## src/rtl/period_gen_if.sv

```systemverilog
// Request/response bundle for period_gen: burst request in, status and square wave out.
interface period_gen_if;
  logic        start;
  logic [19:0] prd;
  logic [7:0]  n_cyc;
  logic        ready;
  logic        done_tick;
  logic        err;
  logic        so;

  modport master (output start, prd, n_cyc, input ready, done_tick, err, so);
  modport slave  (input start, prd, n_cyc, output ready, done_tick, err, so);
endinterface

```

## src/rtl/period_gen.sv

```systemverilog
// Burst square-wave generator: n_cyc periods of prd microseconds, high phase gets the odd microsecond.
module period_gen #(
  parameter int MAX_COUNTER_NUMBER = 50
) (
  input logic         clk,
  input logic         reset,
  period_gen_if.slave bus
);
  typedef enum logic [1:0] {IDLE, HIGH, LOW, DONE} state_t;

  localparam logic [6:0] T_LAST = 7'(MAX_COUNTER_NUMBER - 1);

  state_t      state, state_nx;
  logic [19:0] prd_reg, prd_nx;
  logic [19:0] hi_us, hi_nx;
  logic [19:0] u_reg, u_nx;
  logic [6:0]  t_reg, t_nx;
  logic [7:0]  cnt_reg, cnt_nx;
  logic        so_reg, so_nx;
  logic        err_reg, err_nx;
  logic [19:0] lo_us;
  logic        t_wrap;

  // Low phase length follows from the latched period, so it never drifts from hi_us.
  assign lo_us  = prd_reg - hi_us;
  assign t_wrap = (t_reg == T_LAST);

  always_comb begin
    state_nx = state;
    prd_nx   = prd_reg;
    hi_nx    = hi_us;
    u_nx     = u_reg;
    t_nx     = t_reg;
    cnt_nx   = cnt_reg;
    so_nx    = so_reg;
    err_nx   = err_reg;
    case (state)
      IDLE: begin
        if (bus.start) begin
          prd_nx = bus.prd;
          cnt_nx = bus.n_cyc;
          hi_nx  = bus.prd - (bus.prd >> 1);
          if (bus.prd < 20'd2 || bus.n_cyc == 8'd0) begin
            state_nx = DONE;
            err_nx   = 1'b1;
            so_nx    = 1'b0;
          end else begin
            state_nx = HIGH;
            so_nx    = 1'b1;
            t_nx     = '0;
            u_nx     = '0;
            err_nx   = 1'b0;
          end
        end
      end
      HIGH: begin
        t_nx = t_wrap ? 7'd0 : t_reg + 7'd1;
        u_nx = t_wrap ? u_reg + 20'd1 : u_reg;
        if (t_wrap && u_reg == hi_us - 20'd1) begin
          state_nx = LOW;
          so_nx    = 1'b0;
          t_nx     = '0;
          u_nx     = '0;
        end
      end
      LOW: begin
        t_nx = t_wrap ? 7'd0 : t_reg + 7'd1;
        u_nx = t_wrap ? u_reg + 20'd1 : u_reg;
        if (t_wrap && u_reg == lo_us - 20'd1) begin
          cnt_nx = cnt_reg - 8'd1;
          t_nx   = '0;
          u_nx   = '0;
          if (cnt_reg == 8'd1) begin
            state_nx = DONE;
            so_nx    = 1'b0;
          end else begin
            state_nx = HIGH;
            so_nx    = 1'b1;
          end
        end
      end
      DONE:    state_nx = IDLE;
      default: state_nx = IDLE;
    endcase
  end

  always_ff @(posedge clk) begin
    if (reset) begin
      state   <= IDLE;
      prd_reg <= '0;
      hi_us   <= '0;
      u_reg   <= '0;
      t_reg   <= '0;
      cnt_reg <= '0;
      so_reg  <= 1'b0;
      err_reg <= 1'b0;
    end else begin
      state   <= state_nx;
      prd_reg <= prd_nx;
      hi_us   <= hi_nx;
      u_reg   <= u_nx;
      t_reg   <= t_nx;
      cnt_reg <= cnt_nx;
      so_reg  <= so_nx;
      err_reg <= err_nx;
    end
  end

  assign bus.ready     = (state == IDLE);
  assign bus.done_tick = (state == DONE);
  assign bus.err       = (state == DONE) & err_reg;
  assign bus.so        = so_reg;
endmodule

```

## src/flat_wrapper.sv

```systemverilog
// flat-port wrapper written by rule: the top's interface ports become plain ports
module period_gen_flat 
#(
  parameter int MAX_COUNTER_NUMBER = 50
)
  (clk, reset, bus_start, bus_prd, bus_n_cyc, bus_ready, bus_done_tick, bus_err, bus_so);
  period_gen_if bus_i ();
  input logic clk;
  input logic reset;
  input wire logic [$bits(bus_i.start)-1:0] bus_start;
  input wire logic [$bits(bus_i.prd)-1:0] bus_prd;
  input wire logic [$bits(bus_i.n_cyc)-1:0] bus_n_cyc;
  output wire logic [$bits(bus_i.ready)-1:0] bus_ready;
  output wire logic [$bits(bus_i.done_tick)-1:0] bus_done_tick;
  output wire logic [$bits(bus_i.err)-1:0] bus_err;
  output wire logic [$bits(bus_i.so)-1:0] bus_so;
  assign bus_i.start = bus_start;
  assign bus_i.prd = bus_prd;
  assign bus_i.n_cyc = bus_n_cyc;
  assign bus_ready = bus_i.ready;
  assign bus_done_tick = bus_i.done_tick;
  assign bus_err = bus_i.err;
  assign bus_so = bus_i.so;
  period_gen #(.MAX_COUNTER_NUMBER(MAX_COUNTER_NUMBER)) u_core (.clk(clk), .reset(reset), .bus(bus_i));
endmodule
```

## config.mk

```make
export PLATFORM = asap7
export DESIGN_NAME = period_gen_flat
export DESIGN_NICKNAME = d
export VERILOG_FILES = /design/src/rtl/period_gen_if.sv /design/src/rtl/period_gen.sv /design/src/flat_wrapper.sv
export SDC_FILE = /design/constraint.sdc
export NUM_CORES = 1
export LEC_CHECK = 0
export CORE_MARGIN = 0.75
export CORE_UTILIZATION = 40
export CORNER = BC
export CTS_BUF_LIST = BUFx8_ASAP7_75t_R BUFx16f_ASAP7_75t_R
export DETAILED_ROUTE_END_ITERATION = 8
export DONT_BUFFER_PORTS = 1
export PLACE_DENSITY = 0.69
export SLEW_MARGIN = 20
export SYNTH_ARGS = -nofsm -noshare
export SYNTH_HDL_FRONTEND = slang
export SYNTH_SLANG_ARGS = --single-unit
export TNS_END_PERCENT = 100
```

## constraint.sdc

```tcl
# times in ps, capacitances in fF
create_clock -name clk -period 350 [get_ports clk]
set_input_delay 70 -clock clk [delete_from_list [all_inputs] [get_ports clk]]
set_output_delay 70 -clock clk [all_outputs]
set_load 5 [all_outputs]
```

==> impl_metrics.csv, run 1 <==
group,metric,value,unit
run_status,status,"complete, but fails checks",
run_status,violations,"negative setup slack",
min_path,min-delay-start,"reset",
pwr,power_per_cell_area,17700,nW/um2
die,die_w,16.94,um
clock_tree,clkSlewWorstSetupHoldPaths,15,ps
sta,tns,-731.3,ps
min_path,worst_hold_path.num_cells,1,
worst_setup_path,critPathSlowestCell,"DFFHQNx1_ASAP7_75t_R",
sta,setup_repair_after_global_routing_missed_its_margin,"true",
sta,final_hold_viol_count,0,
finish,layout-drive-gt1-share,44.23,%
job,max_cap_violations,0,
die,die_height,16.94,um
clock_tree,cts.sinks,79,
detailed_routing,wire_per_inst,2.086,um
sta,finalSetupViolCount,37,
min_path,min_path_type,"in -> reg",
synth,synthArstFlopShare,0,%
synth,ys_seq_area_share,24.16,%
worst_setup_path,worst_r2r_startpoint,"u_core.prd_reg[0]$_SDFFE_PP0P_",
worst_setup_path,r2r_worst_path_depth,15,
finish,final_nets,859,
worst_setup_path,cp-start-kind,"register",
grt,grt_util_m2,20.25,%
clock_tree,cts-htree-levels,3,
grt,first_pass_grt_wire_length,3105,um
clock_tree,clockRootBuffer,"BUFx8_ASAP7_75t_R",
clock_tree,cts-hold-fix-buffers,0,
sta,headroom_to_the_max_slew_limit,69.07,%
placement,post-dp-hpwl,1551,um
worst_setup_path,critPathKind,"reg -> reg",
detailed_routing,drtAntennaViolNets,0,
worst_setup_path,worst_setup_slack_for_register_to_register_paths,-29,ps
worst_setup_path,critical-path-max-stage-delay,40,ps
detailed_routing,routed_via_density,7.505,
synth,yosys_register_bits,79,
synth,library_cell_with_the_largest_summed_area_after_synthesis,"DFFHQNx1_ASAP7_75t_R",
pwr,ir_drop,4.076,mV
sta,tightestPinTransition,98.97,ps
worst_setup_path,crit_arrival,417,ps
clock_tree,clock_latency,43,ps
worst_setup_path,timing.critical_path.fanout_max,9,
die,dieArea,286.9,um2
die,fp.coreArea,232.7,um2
grt,grt_util_all_layers,8.408,%
synth,synth_top_cells_by_area,"DFFHQNx1_ASAP7_75t_R (24%), XNOR2x2_ASAP7_75t_R (12%), OA211x2_ASAP7_75t_R (6.5%)",
placement,port_buffers,0,
detailed_routing,totalWireLength,1969,um
synth,synth_cell_type_count,49,
grt,grt_use_m4,2.138,%
die,effective_utilization_at_floorplan,40.98,%
clock_tree,cts_tree,"done",
detailed_routing,vias,7085,
worst_setup_path,path_common_cell,"OR5x1_ASAP7_75t_R",
detailed_routing,dr.pass1.iters,6,
synth,synthDominantCellAreaShare,24.16,%
grt,grt-ovfl-total,0,
die,io-pin-count,35,
worst_setup_path,required_time_reported_for_the_critical_path_endpoint,389,ps
finish,layout.core_utilization,45.00,%
min_path,worst_hold_path.endpoint,"u_core.err_reg$_SDFFE_PP0P_",
sta,clock.fmax,2640,MHz
pwr,reported_leakage_power,74.81,nW
finish,area.growth.synth_to_final,9.817,%
clock_tree,longest_clk_path_bufs,2,
detailed_routing,drtIter0Drc,151,
sta,min_tclk_post_route,378.8,ps
sta,fin_skew,3.412,ps
sta,drv_slew,0,
clock_tree,numCtsBuffers,9,
synth,synth-warning-count,1,
grt,first_global_vias,6313,
finish,most-common-layout-cells,"DFFHQNx1_ASAP7_75t_R (79), INVx1_ASAP7_75t_R (77), BUFx3_ASAP7_75t_R (74)",
sta,fin_ws,-28.76,ps
finish,antenna-diode-count,0,
placement,gpl.final_weighted_congestion,0.5967,
finish,most_common_cell_after_layout_fill_and_taps_aside,"DFFHQNx1_ASAP7_75t_R",
worst_setup_path,rr_endpoint,"u_core.u_reg[13]$_SDFFE_PP0P_",
grt,m3_track_utilization_from_global_routing,16.84,%
placement,detailed_place.area,101.6,um2
synth,syn-num-nets,811,
synth,post_synth.cell_area_avg,0.1224,um2
detailed_routing,drcViolationCount,0,
grt,grt_start_max_net_pins,43,
worst_setup_path,timing.critical_path.cells,"INVx1 > AND2x2 > FAx1 > INVx1 > MAJx2 > MAJx2 > AO32x2 > AO32x1 > OR5x1 > OR5x1 > OR5x1 > OA211x2 > BUFx3 > AND4x1 > AO21x1",
finish,final_area,104.7,um2
sta,min_period_over_period,108.2,%
die,std_cell_rows,56,
grt,grt_most_used_layer,"M2",
synth,post_synth_inst_count,779,
synth,synth_flop_cell,"DFFHQNx1_ASAP7_75t_R",
synth,netlist_area,95.35,um2
worst_setup_path,setup.worst_path.end_class,"register",
## logic make-up (layout without fill, tap and decap cells)
kind of cell    Yosys count  after routing  share of synthesized area, %
fa+ha+maj                 5              5                        0.7645
compound gates          212            213                         24.92
buf+inv                 117            169                         7.232
xor+xnor                 94             94                         15.86
simple gates            272            272                         27.06
flops                    79             79                         24.16
## routing by layer
layer	wire [um]	up-vias
M4	153	32
M3	948	348
M2	828	3875
M5	39	0
M1	-	2830
M6	0	0
M7	0	-
## critical path, delay by kind of cell, from the launching register on
kind / cells / cell delay [ps]
simple gates: 5 / 116
compound gates: 4 / 107
fa+ha+maj: 3 / 63
buf+inv: 3 / 45
flops: 1 / 40
## through the flow
step | std cells | hold WS [ps] | worst slack, ps | total power [mW]
2_1_floorplan | 779 | 37.82 | -27.73 | 1.390
3_3_place_gp | 923 | 40.69 | -27.34 | 1.526
3_5_place_dp | 923 | 40.96 | -29.82 | 1.530
4_1_cts | 941 | 18.81 | -26.40 | 1.849
5_1_grt | 944 | 17.77 | -38.43 | 1.910
6_report | 944 | 20.02 | -28.76 | 1.853
## report_power, final
part,internal (mW),leakage [nW],switching (mW),total (mW)
clock,0.185,2.35,0.136,0.321
sequential,0.413,12.8,0.0490,0.462
combinational,0.599,59.6,0.471,1.07
## Yosys cell counts, types with 29 or more instances
cell type / instances
XNOR2x2_ASAP7_75t_R: 72
AND3x1_ASAP7_75t_R: 53
DFFHQNx1_ASAP7_75t_R: 79
BUFx2_ASAP7_75t_R: 31
OR2x2_ASAP7_75t_R: 35
AO21x1_ASAP7_75t_R: 66
NAND2x1_ASAP7_75t_R: 58
INVx1_ASAP7_75t_R: 76
OA211x2_ASAP7_75t_R: 53
OA21x2_ASAP7_75t_R: 29
AND2x2_ASAP7_75t_R: 37
## timing repair
action                                  4_1_cts  5_1_grt
gates resized for setup                       3        0
endpoints found under the setup margin       37       37
pin swaps                                    15        6
cloned                                        2        1
setup buffers                                 0        2
## worst max-delay path by stage
stage | slack [ps] | cells after the start | to | startpoint
after floorplan | -28 | 16 | u_core.u_reg[12]$_SDFFE_PP0P_ | u_core.prd_reg[0]$_SDFFE_PP0P_
after global placement | -27 | 15 | u_core.cnt_reg[0]$_SDFFE_PP0P_ | u_core.prd_reg[0]$_SDFFE_PP0P_
after detailed placement | -30 | 15 | u_core.cnt_reg[0]$_SDFFE_PP0P_ | u_core.prd_reg[0]$_SDFFE_PP0P_
after CTS | -26 | 15 | u_core.u_reg[16]$_SDFFE_PP0P_ | u_core.prd_reg[0]$_SDFFE_PP0P_
after global routing | -38 | 15 | u_core.u_reg[9]$_SDFFE_PP0P_ | u_core.prd_reg[0]$_SDFFE_PP0P_
final | -29 | 15 | u_core.u_reg[13]$_SDFFE_PP0P_ | u_core.prd_reg[0]$_SDFFE_PP0P_
## layout make-up
class	count	area (um2)
fillers	1171	128.0
multi-input cells	584	65.54
flip-flops and latches	79	23.04
repair buffers	77	6.838
inverters	76	3.368
well taps	112	3.266
clock buffers	12	2.391
clock inverters	4	0.2770
Note: power is estimated with default switching activity, not from simulation.
==> inputs of run 2 (changes only) <==
- CELL_PAD_IN_SITES_DETAIL_PLACEMENT: unset -> 1
- CELL_PAD_IN_SITES_GLOBAL_PLACEMENT: unset -> 2
- CORE_UTILIZATION: 40 -> 38
- PLACE_DENSITY: 0.69 -> 0.88
==> run 2 against run 1 <==
The flow still finishes with violations (negative setup slack); clock skew is 0.24 ps lower; utilization is 2.3 points lower; hold slack better by 1.1 ps; critical path depth stayed put; design area is 1.1% higher; flip-flop and latch count stayed put; die area is 4.8% higher; clock power is 1% lower; non-clock buffer count is 3 higher; cell count is 0.74% higher; critical path type unchanged; largest cell class unchanged; largest power group unchanged.
==> impl_metrics.csv, run 2 (synthesis gave the netlist of run 1 again) <==
group,metric,value,unit
worst_setup_path,path_common_cell,"OR5x1_ASAP7_75t_R",
run_status,violations,"negative setup slack",
sta,setup_repair_after_global_routing_missed_its_margin,"true",
worst_setup_path,cp-start-kind,"register",
detailed_routing,m2Wirelength,920,um
worst_setup_path,timing.critical_path.fanout_max,18,
finish,fillers,1594,
die,die_height,17.34,um
detailed_routing,wire_per_inst,2.280,um
min_path,worst_hold_path.endpoint,"u_core.err_reg$_SDFFE_PP0P_",
worst_setup_path,worst_setup_slack_for_register_to_register_paths,-34,ps
sta,final_hold_viol_count,0,
grt,grt_util_all_layers,8.827,%
sta,whs,21.14,ps
clock_tree,cts-htree-levels,3,
worst_setup_path,worst_r2r_startpoint,"u_core.prd_reg[0]$_SDFFE_PP0P_",
sta,headroom_to_the_max_slew_limit,65.73,%
die,io-pin-count,35,
die,effective_utilization_at_floorplan,38.48,%
sta,tightestPinTransition,109.7,ps
sta,finalSetupViolCount,37,
grt,grt_start_max_net_pins,44,
clock_tree,longest_clk_path_bufs,2,
job,max_cap_violations,0,
clock_tree,clock_latency,43,ps
detailed_routing,vias,7139,
clock_tree,numCtsBuffers,9,
run_status,status,"complete, but fails checks",
worst_setup_path,critPathKind,"reg -> reg",
worst_setup_path,timing.critical_path.cells,"INVx1 > AND2x2 > FAx1 > INVx1 > MAJx2 > MAJx2 > AO32x2 > AO32x1 > OR5x1 > OR5x1 > OR5x1 > OA211x2 > BUFx6f > AND5x1 > AO21x1",
detailed_routing,routed-wl-m4,126,um
worst_setup_path,crit_arrival,424,ps
pwr,ir_drop,3.878,mV
min_path,min-delay-start,"reset",
worst_setup_path,rr_endpoint,"u_core.u_reg[11]$_SDFFE_PP0P_",
detailed_routing,m3_wire_length,1065,um
worst_setup_path,critPathSlowestCell,"DFFHQNx1_ASAP7_75t_R",
min_path,worst_hold_path.num_cells,1,
clock_tree,clockRootBuffer,"BUFx8_ASAP7_75t_R",
pwr,reported_leakage_power,75.38,nW
worst_setup_path,critical-path-max-stage-delay,41,ps
sta,drv_slew,0,
detailed_routing,totalWireLength,2168,um
detailed_routing,drtAntennaViolNets,0,
detailed_routing,routed_via_density,7.507,
sta,min_tclk_post_route,384.4,ps
worst_setup_path,r2r_worst_path_depth,15,
finish,most_common_cell_after_layout_fill_and_taps_aside,"DFFHQNx1_ASAP7_75t_R",
finish,post_layout_nonfiller_instances,951,
finish,final_area,105.8,um2
grt,first_global_vias,6885,
placement,pre_cts_ws,-32.18,ps
sta,min_period_over_period,109.8,%
finish,most-common-layout-cells,"DFFHQNx1_ASAP7_75t_R (79), INVx1_ASAP7_75t_R (75), BUFx3_ASAP7_75t_R (75)",
finish,layout-drive-gt1-share,44.67,%
placement,post-dp-hpwl,1730,um
clock_tree,clkSlewWorstSetupHoldPaths,16,ps
placement,port_buffers,0,
placement,gpl.final_weighted_congestion,0.5742,
sta,clock.fmax,2601,MHz
grt,first_pass_grt_wire_length,3437,um
detailed_routing,drcViolationCount,0,
placement,placedCellCount,931,
die,dieArea,300.7,um2
die,std_cell_rows,58,
detailed_routing,drtIter0Drc,175,
grt,grt-ovfl-total,0,
detailed_routing,dr.pass1.iters,4,
die,fp.coreArea,247.8,um2
placement,detailed_place.area,102.1,um2
die,die_w,17.34,um
finish,area.growth.synth_to_final,10.98,%
clock_tree,cts.sinks,79,
worst_setup_path,required_time_reported_for_the_critical_path_endpoint,390,ps
clock_tree,cts-hold-fix-buffers,0,
clock_tree,cts_tree,"done",
finish,final_nets,862,
sta,fin_skew,3.174,ps
sta,fin_ws,-34.43,ps
finish,antenna-diode-count,0,
worst_setup_path,setup.worst_path.end_class,"register",
pwr,power_per_cell_area,17580,nW/um2
min_path,min_path_type,"in -> reg",
==> run 2: per-stage QoR <==
stage | total power [mW] | setup TNS (ps) | utilization (%)
after floorplan | 1.390 | -702.9 | -
after global placement | 1.536 | -681.0 | 41.22
after detailed placement | 1.543 | -822.1 | 41.22
after CTS | 1.862 | -754.7 | 42.67
after global routing | 1.920 | -1140 | 42.71
final | 1.861 | -855.9 | 42.71
==> run 2: how the worst max path moves through the flow <==
stage                                   startpoint                        endpoint  cells after the start
finish              u_core.prd_reg[0]$_SDFFE_PP0P_   u_core.u_reg[11]$_SDFFE_PP0P_                     15
global route        u_core.prd_reg[0]$_SDFFE_PP0P_   u_core.u_reg[11]$_SDFFE_PP0P_                     15
CTS                 u_core.prd_reg[0]$_SDFFE_PP0P_   u_core.u_reg[11]$_SDFFE_PP0P_                     15
detailed placement  u_core.prd_reg[0]$_SDFFE_PP0P_  u_core.cnt_reg[0]$_SDFFE_PP0P_                     15
global placement    u_core.prd_reg[0]$_SDFFE_PP0P_  u_core.cnt_reg[0]$_SDFFE_PP0P_                     15
floorplan           u_core.prd_reg[0]$_SDFFE_PP0P_   u_core.u_reg[12]$_SDFFE_PP0P_                     16
==> run 2: worst max-delay path, delay by kind of cell, from the launching register on <==
family	cells	cell delay [ps]
flip-flops	1	41
AO/OA/AOI/OAI	4	103
buffers and inverters	3	42
adder cells (fa/ha/maj)	3	64
AND/OR/NAND/NOR	5	124
==> run 2: power by group <==
part | total (mW) | internal (mW) | switching (mW)
sequential | 0.463 | 0.413 | 0.0507
combinational | 1.08 | 0.602 | 0.478
clock | 0.317 | 0.158 | 0.159
==> run 2: layer usage <==
layer	GRT usage, %	share of wire (%)
M7	0	0
M6	0	0
M5	2.024	2.5
M4	1.562	5.8
M3	18.26	49
M2	20.90	42
==> run 2: repair_timing <==
action	CTS	global route
pin swaps	9	3
setup buffers	2	1
gates cloned	1	0
endpoints found under the setup margin	37	37
resized for setup	1	0
==> run 2: area by class of cell <==
class / instances / area [um2] / share of cell area [%]
Tap cell: 116 / 3.383 / 3.196
Clock inverter: 6 / 1.312 / 1.240
Multi-Input combinational cell: 584 / 65.54 / 61.93
Timing Repair Buffer: 80 / 7.290 / 6.889
Sequential cell: 79 / 23.04 / 21.77
Clock buffer: 10 / 1.895 / 1.791
Inverter: 76 / 3.368 / 3.183
==> inputs of run 3 (changes only) <==
- ABC_AREA: unset -> 1
- PLACE_DENSITY: 0.88 -> 0.9
==> run 3 against run 2 <==
The run now ends clean; sequential power down 8.9%; sequential share of layout area down 4.1 points; via count grew 19%; routed wire length rose by 19%; utilization decreased by 3.0 points; critical path type unchanged.
==> impl_metrics.csv, run 3 <==
group,metric,value,unit
synth,synthDominantCellAreaShare,18.34,%
synth,synthArstFlopShare,0,%
clock_tree,longest_clk_path_bufs,2,
sta,min_tclk_post_route,338.5,ps
detailed_routing,drtAntennaViolNets,0,
die,effective_utilization_at_floorplan,38.27,%
placement,post-dp-hpwl,2178,um
die,die_w,19.68,um
detailed_routing,dr.pass1.iters,4,
synth,netlist_area,125.6,um2
die,io-pin-count,35,
synth,compound_cell_area_share_of_the_yosys_netlist,26.28,%
synth,post_synth_inst_count,1096,
clock_tree,cts.sinks,79,
synth,syn-num-nets,1128,
finish,fillers,2060,
sta,clock.fmax,2954,MHz
synth,post_synth_most_frequent_cells,"INVx1_ASAP7_75t_R (146), NAND2x1_ASAP7_75t_R (142), NOR2x1_ASAP7_75t_R (131), XOR2x2_ASAP7_75t_R (98), OA21x2_ASAP7_75t_R (90)",
worst_setup_path,crit_arrival,369,ps
worst_setup_path,timing.critical_path.fanout_max,6,
pwr,ir_drop,3.282,mV
finish,final_area,130.4,um2
sta,headroom_to_the_max_slew_limit,70.47,%
detailed_routing,totalWireLength,2572,um
detailed_routing,m2Wirelength,1111,um
die,fp.coreArea,328.2,um2
clock_tree,cts-htree-levels,3,
grt,grt-ovfl-total,0,
finish,area.growth.synth_to_final,3.796,%
synth,ys_seq_area_share,18.34,%
finish,layout.core_utilization,39.73,%
synth,synth-xor-area-share,16.09,%
grt,grt_util_all_layers,8.263,%
clock_tree,clockRootBuffer,"BUFx8_ASAP7_75t_R",
min_path,min_path_type,"in -> reg",
grt,first_pass_grt_wire_length,4106,um
sta,min_period_over_period,96.72,%
synth,synth-warning-count,1,
clock_tree,clkSlewWorstSetupHoldPaths,15,ps
detailed_routing,wire_per_inst,2.100,um
clock_tree,numCtsBuffers,9,
detailed_routing,drtIter0Drc,132,
worst_setup_path,cp-start-kind,"register",
sta,finalSetupViolCount,0,
clock_tree,cts-hold-fix-buffers,0,
detailed_routing,m3_wire_length,1317,um
finish,layout-drive-gt1-share,28.87,%
synth,synth_flop_cell,"DFFHQNx1_ASAP7_75t_R",
detailed_routing,vias,8494,
synth,post_synth.cell_area_avg,0.1146,um2
sta,fin_ws,11.47,ps
sta,whs,25.97,ps
synth,synth_top_cells_by_area,"DFFHQNx1_ASAP7_75t_R (18%), XOR2x2_ASAP7_75t_R (13%), NAND2x1_ASAP7_75t_R (9.9%)",
synth,yosys_register_bits,79,
detailed_routing,routed_via_density,6.934,
worst_setup_path,setup.worst_path.end_class,"register",
synth,library_cell_with_the_largest_summed_area_after_synthesis,"DFFHQNx1_ASAP7_75t_R",
finish,final_nets,1118,
detailed_routing,drcViolationCount,0,
synth,yosys.area_share.simple,30.20,%
sta,fin_skew,3.129,ps
placement,placedCellCount,1204,
finish,antenna-diode-count,0,
pwr,reported_leakage_power,84.53,nW
synth,yosys.cell_count.top_type,"INVx1_ASAP7_75t_R",
sta,tightestPinTransition,94.49,ps
placement,gpl.final_weighted_congestion,0.5795,
clock_tree,cts_tree,"done",
sta,tns,0,ps
job,max_cap_violations,0,
finish,most_common_cell_after_layout_fill_and_taps_aside,"INVx1_ASAP7_75t_R",
synth,post_synth_fa_ha_maj_area_fraction,0.2669,%
finish,post_layout_nonfiller_instances,1225,
synth,synth_cell_type_count,41,
placement,port_buffers,0,
die,std_cell_rows,67,
pwr,power_per_cell_area,12710,nW/um2
worst_setup_path,required_time_reported_for_the_critical_path_endpoint,380,ps
die,dieArea,387.3,um2
worst_setup_path,critPathKind,"reg -> reg",
synth,synth_comb_area_leader,"simple AND/OR/NAND/NOR gates",
detailed_routing,routed-wl-m4,103,um
grt,first_global_vias,8190,
pwr,power,1.657,mW
grt,grt_start_max_net_pins,36,
placement,detailed_place.area,127.5,um2
sta,drv_slew,0,
clock_tree,clock_latency,43,ps
finish,most-common-layout-cells,"INVx1_ASAP7_75t_R (144), NAND2x1_ASAP7_75t_R (141), NOR2x1_ASAP7_75t_R (131)",
sta,final_hold_viol_count,0,
die,die_height,19.68,um
run_status,status,"completed",
placement,pre_cts_ws,2.472,ps
## run 3: cell count changes after synthesis, moves of 61 or more
cell                 previous run  this run
XOR2x2_ASAP7_75t_R             19        98
NOR2x1_ASAP7_75t_R             19       131
AOI21x1_ASAP7_75t_R             9        89
INVx1_ASAP7_75t_R              76       146
NAND2x1_ASAP7_75t_R            58       142
OA21x2_ASAP7_75t_R             29        90
## run 3: final timing paths
check                                                       to  cells after the start  slack [ps]                           start
worst max-delay path             u_core.u_reg[15]$_SDFFE_PP0P_                     15          11    u_core.hi_us[6]$_SDFFE_PP0P_
worst min-delay path              u_core.state[0]$_SDFFE_PP0P_                      1          26                           reset
worst max register to register   u_core.u_reg[15]$_SDFFE_PP0P_                     15          11    u_core.hi_us[6]$_SDFFE_PP0P_
worst min register to register  u_core.cnt_reg[2]$_SDFFE_PP0P_                      1          44  u_core.cnt_reg[2]$_SDFFE_PP0P_
## run 3: logic make-up (layout without fill, tap and decap cells)
logic type | count (synthesis) | count (layout)
flip-flops | 79 | 79
adder cells (fa/ha/maj) | 2 | 2
XOR/XNOR | 126 | 126
AO/OA/AOI/OAI | 302 | 302
AND/OR/NAND/NOR | 386 | 386
buffers and inverters | 201 | 196
## run 3: repair_timing
item | 4_1_cts | 5_1_grt
setup buffers | 0 | 4
gates resized for setup | 0 | 6
setup endpoints to repair | 0 | 27
## run 3: worst max-delay path, stage by stage, from the launching register on
cell                  delay [ps]
DFFHQNx1_ASAP7_75t_R          57
AND2x4_ASAP7_75t_R            26
NAND2x1_ASAP7_75t_R           19
INVx2_ASAP7_75t_R             13
NAND3x2_ASAP7_75t_R           20
NOR3x2_ASAP7_75t_R            24
NAND3x2_ASAP7_75t_R           22
XNOR2x2_ASAP7_75t_R           29
OAI21x1_ASAP7_75t_R            7
NOR2x1_ASAP7_75t_R            11
NAND2x1_ASAP7_75t_R           13
OAI21x1_ASAP7_75t_R           14
NAND2x2_ASAP7_75t_R           21
BUFx6f_ASAP7_75t_R            19
NAND2x1_ASAP7_75t_R            9
AOI21x1_ASAP7_75t_R            9
## run 3: where the power goes
part	internal, mW	switching (mW)	leakage, nW	total [mW]
clock network	0.149	0.135	1.94	0.284
registers	0.382	0.0393	12.8	0.422
logic	0.417	0.534	69.8	0.952
total	0.949	0.709	84.5	1.66
## run 3: cell type report
cell class	instances	area, um2	share of cell area, %
flip-flops and latches	79	23.04	17.67
well taps	134	3.907	2.997
clock inverters	5	0.3791	0.2907
inverters	147	6.474	4.965
repair buffers	33	3.120	2.393
clock buffers	11	1.925	1.476
multi-input cells	816	91.55	70.21
## run 3: per-layer routing
layer / up-vias / global-route usage, % / share of wire, %
M1: 3494 / - / -
M2: 4765 / 19.55 / 43
M3: 201 / 17.42 / 51
M4: 34 / 1.355 / 4.0
M5: 0 / 1.465 / 1.6
M6: 0 / 0 / 0
M7: - / 0 / 0
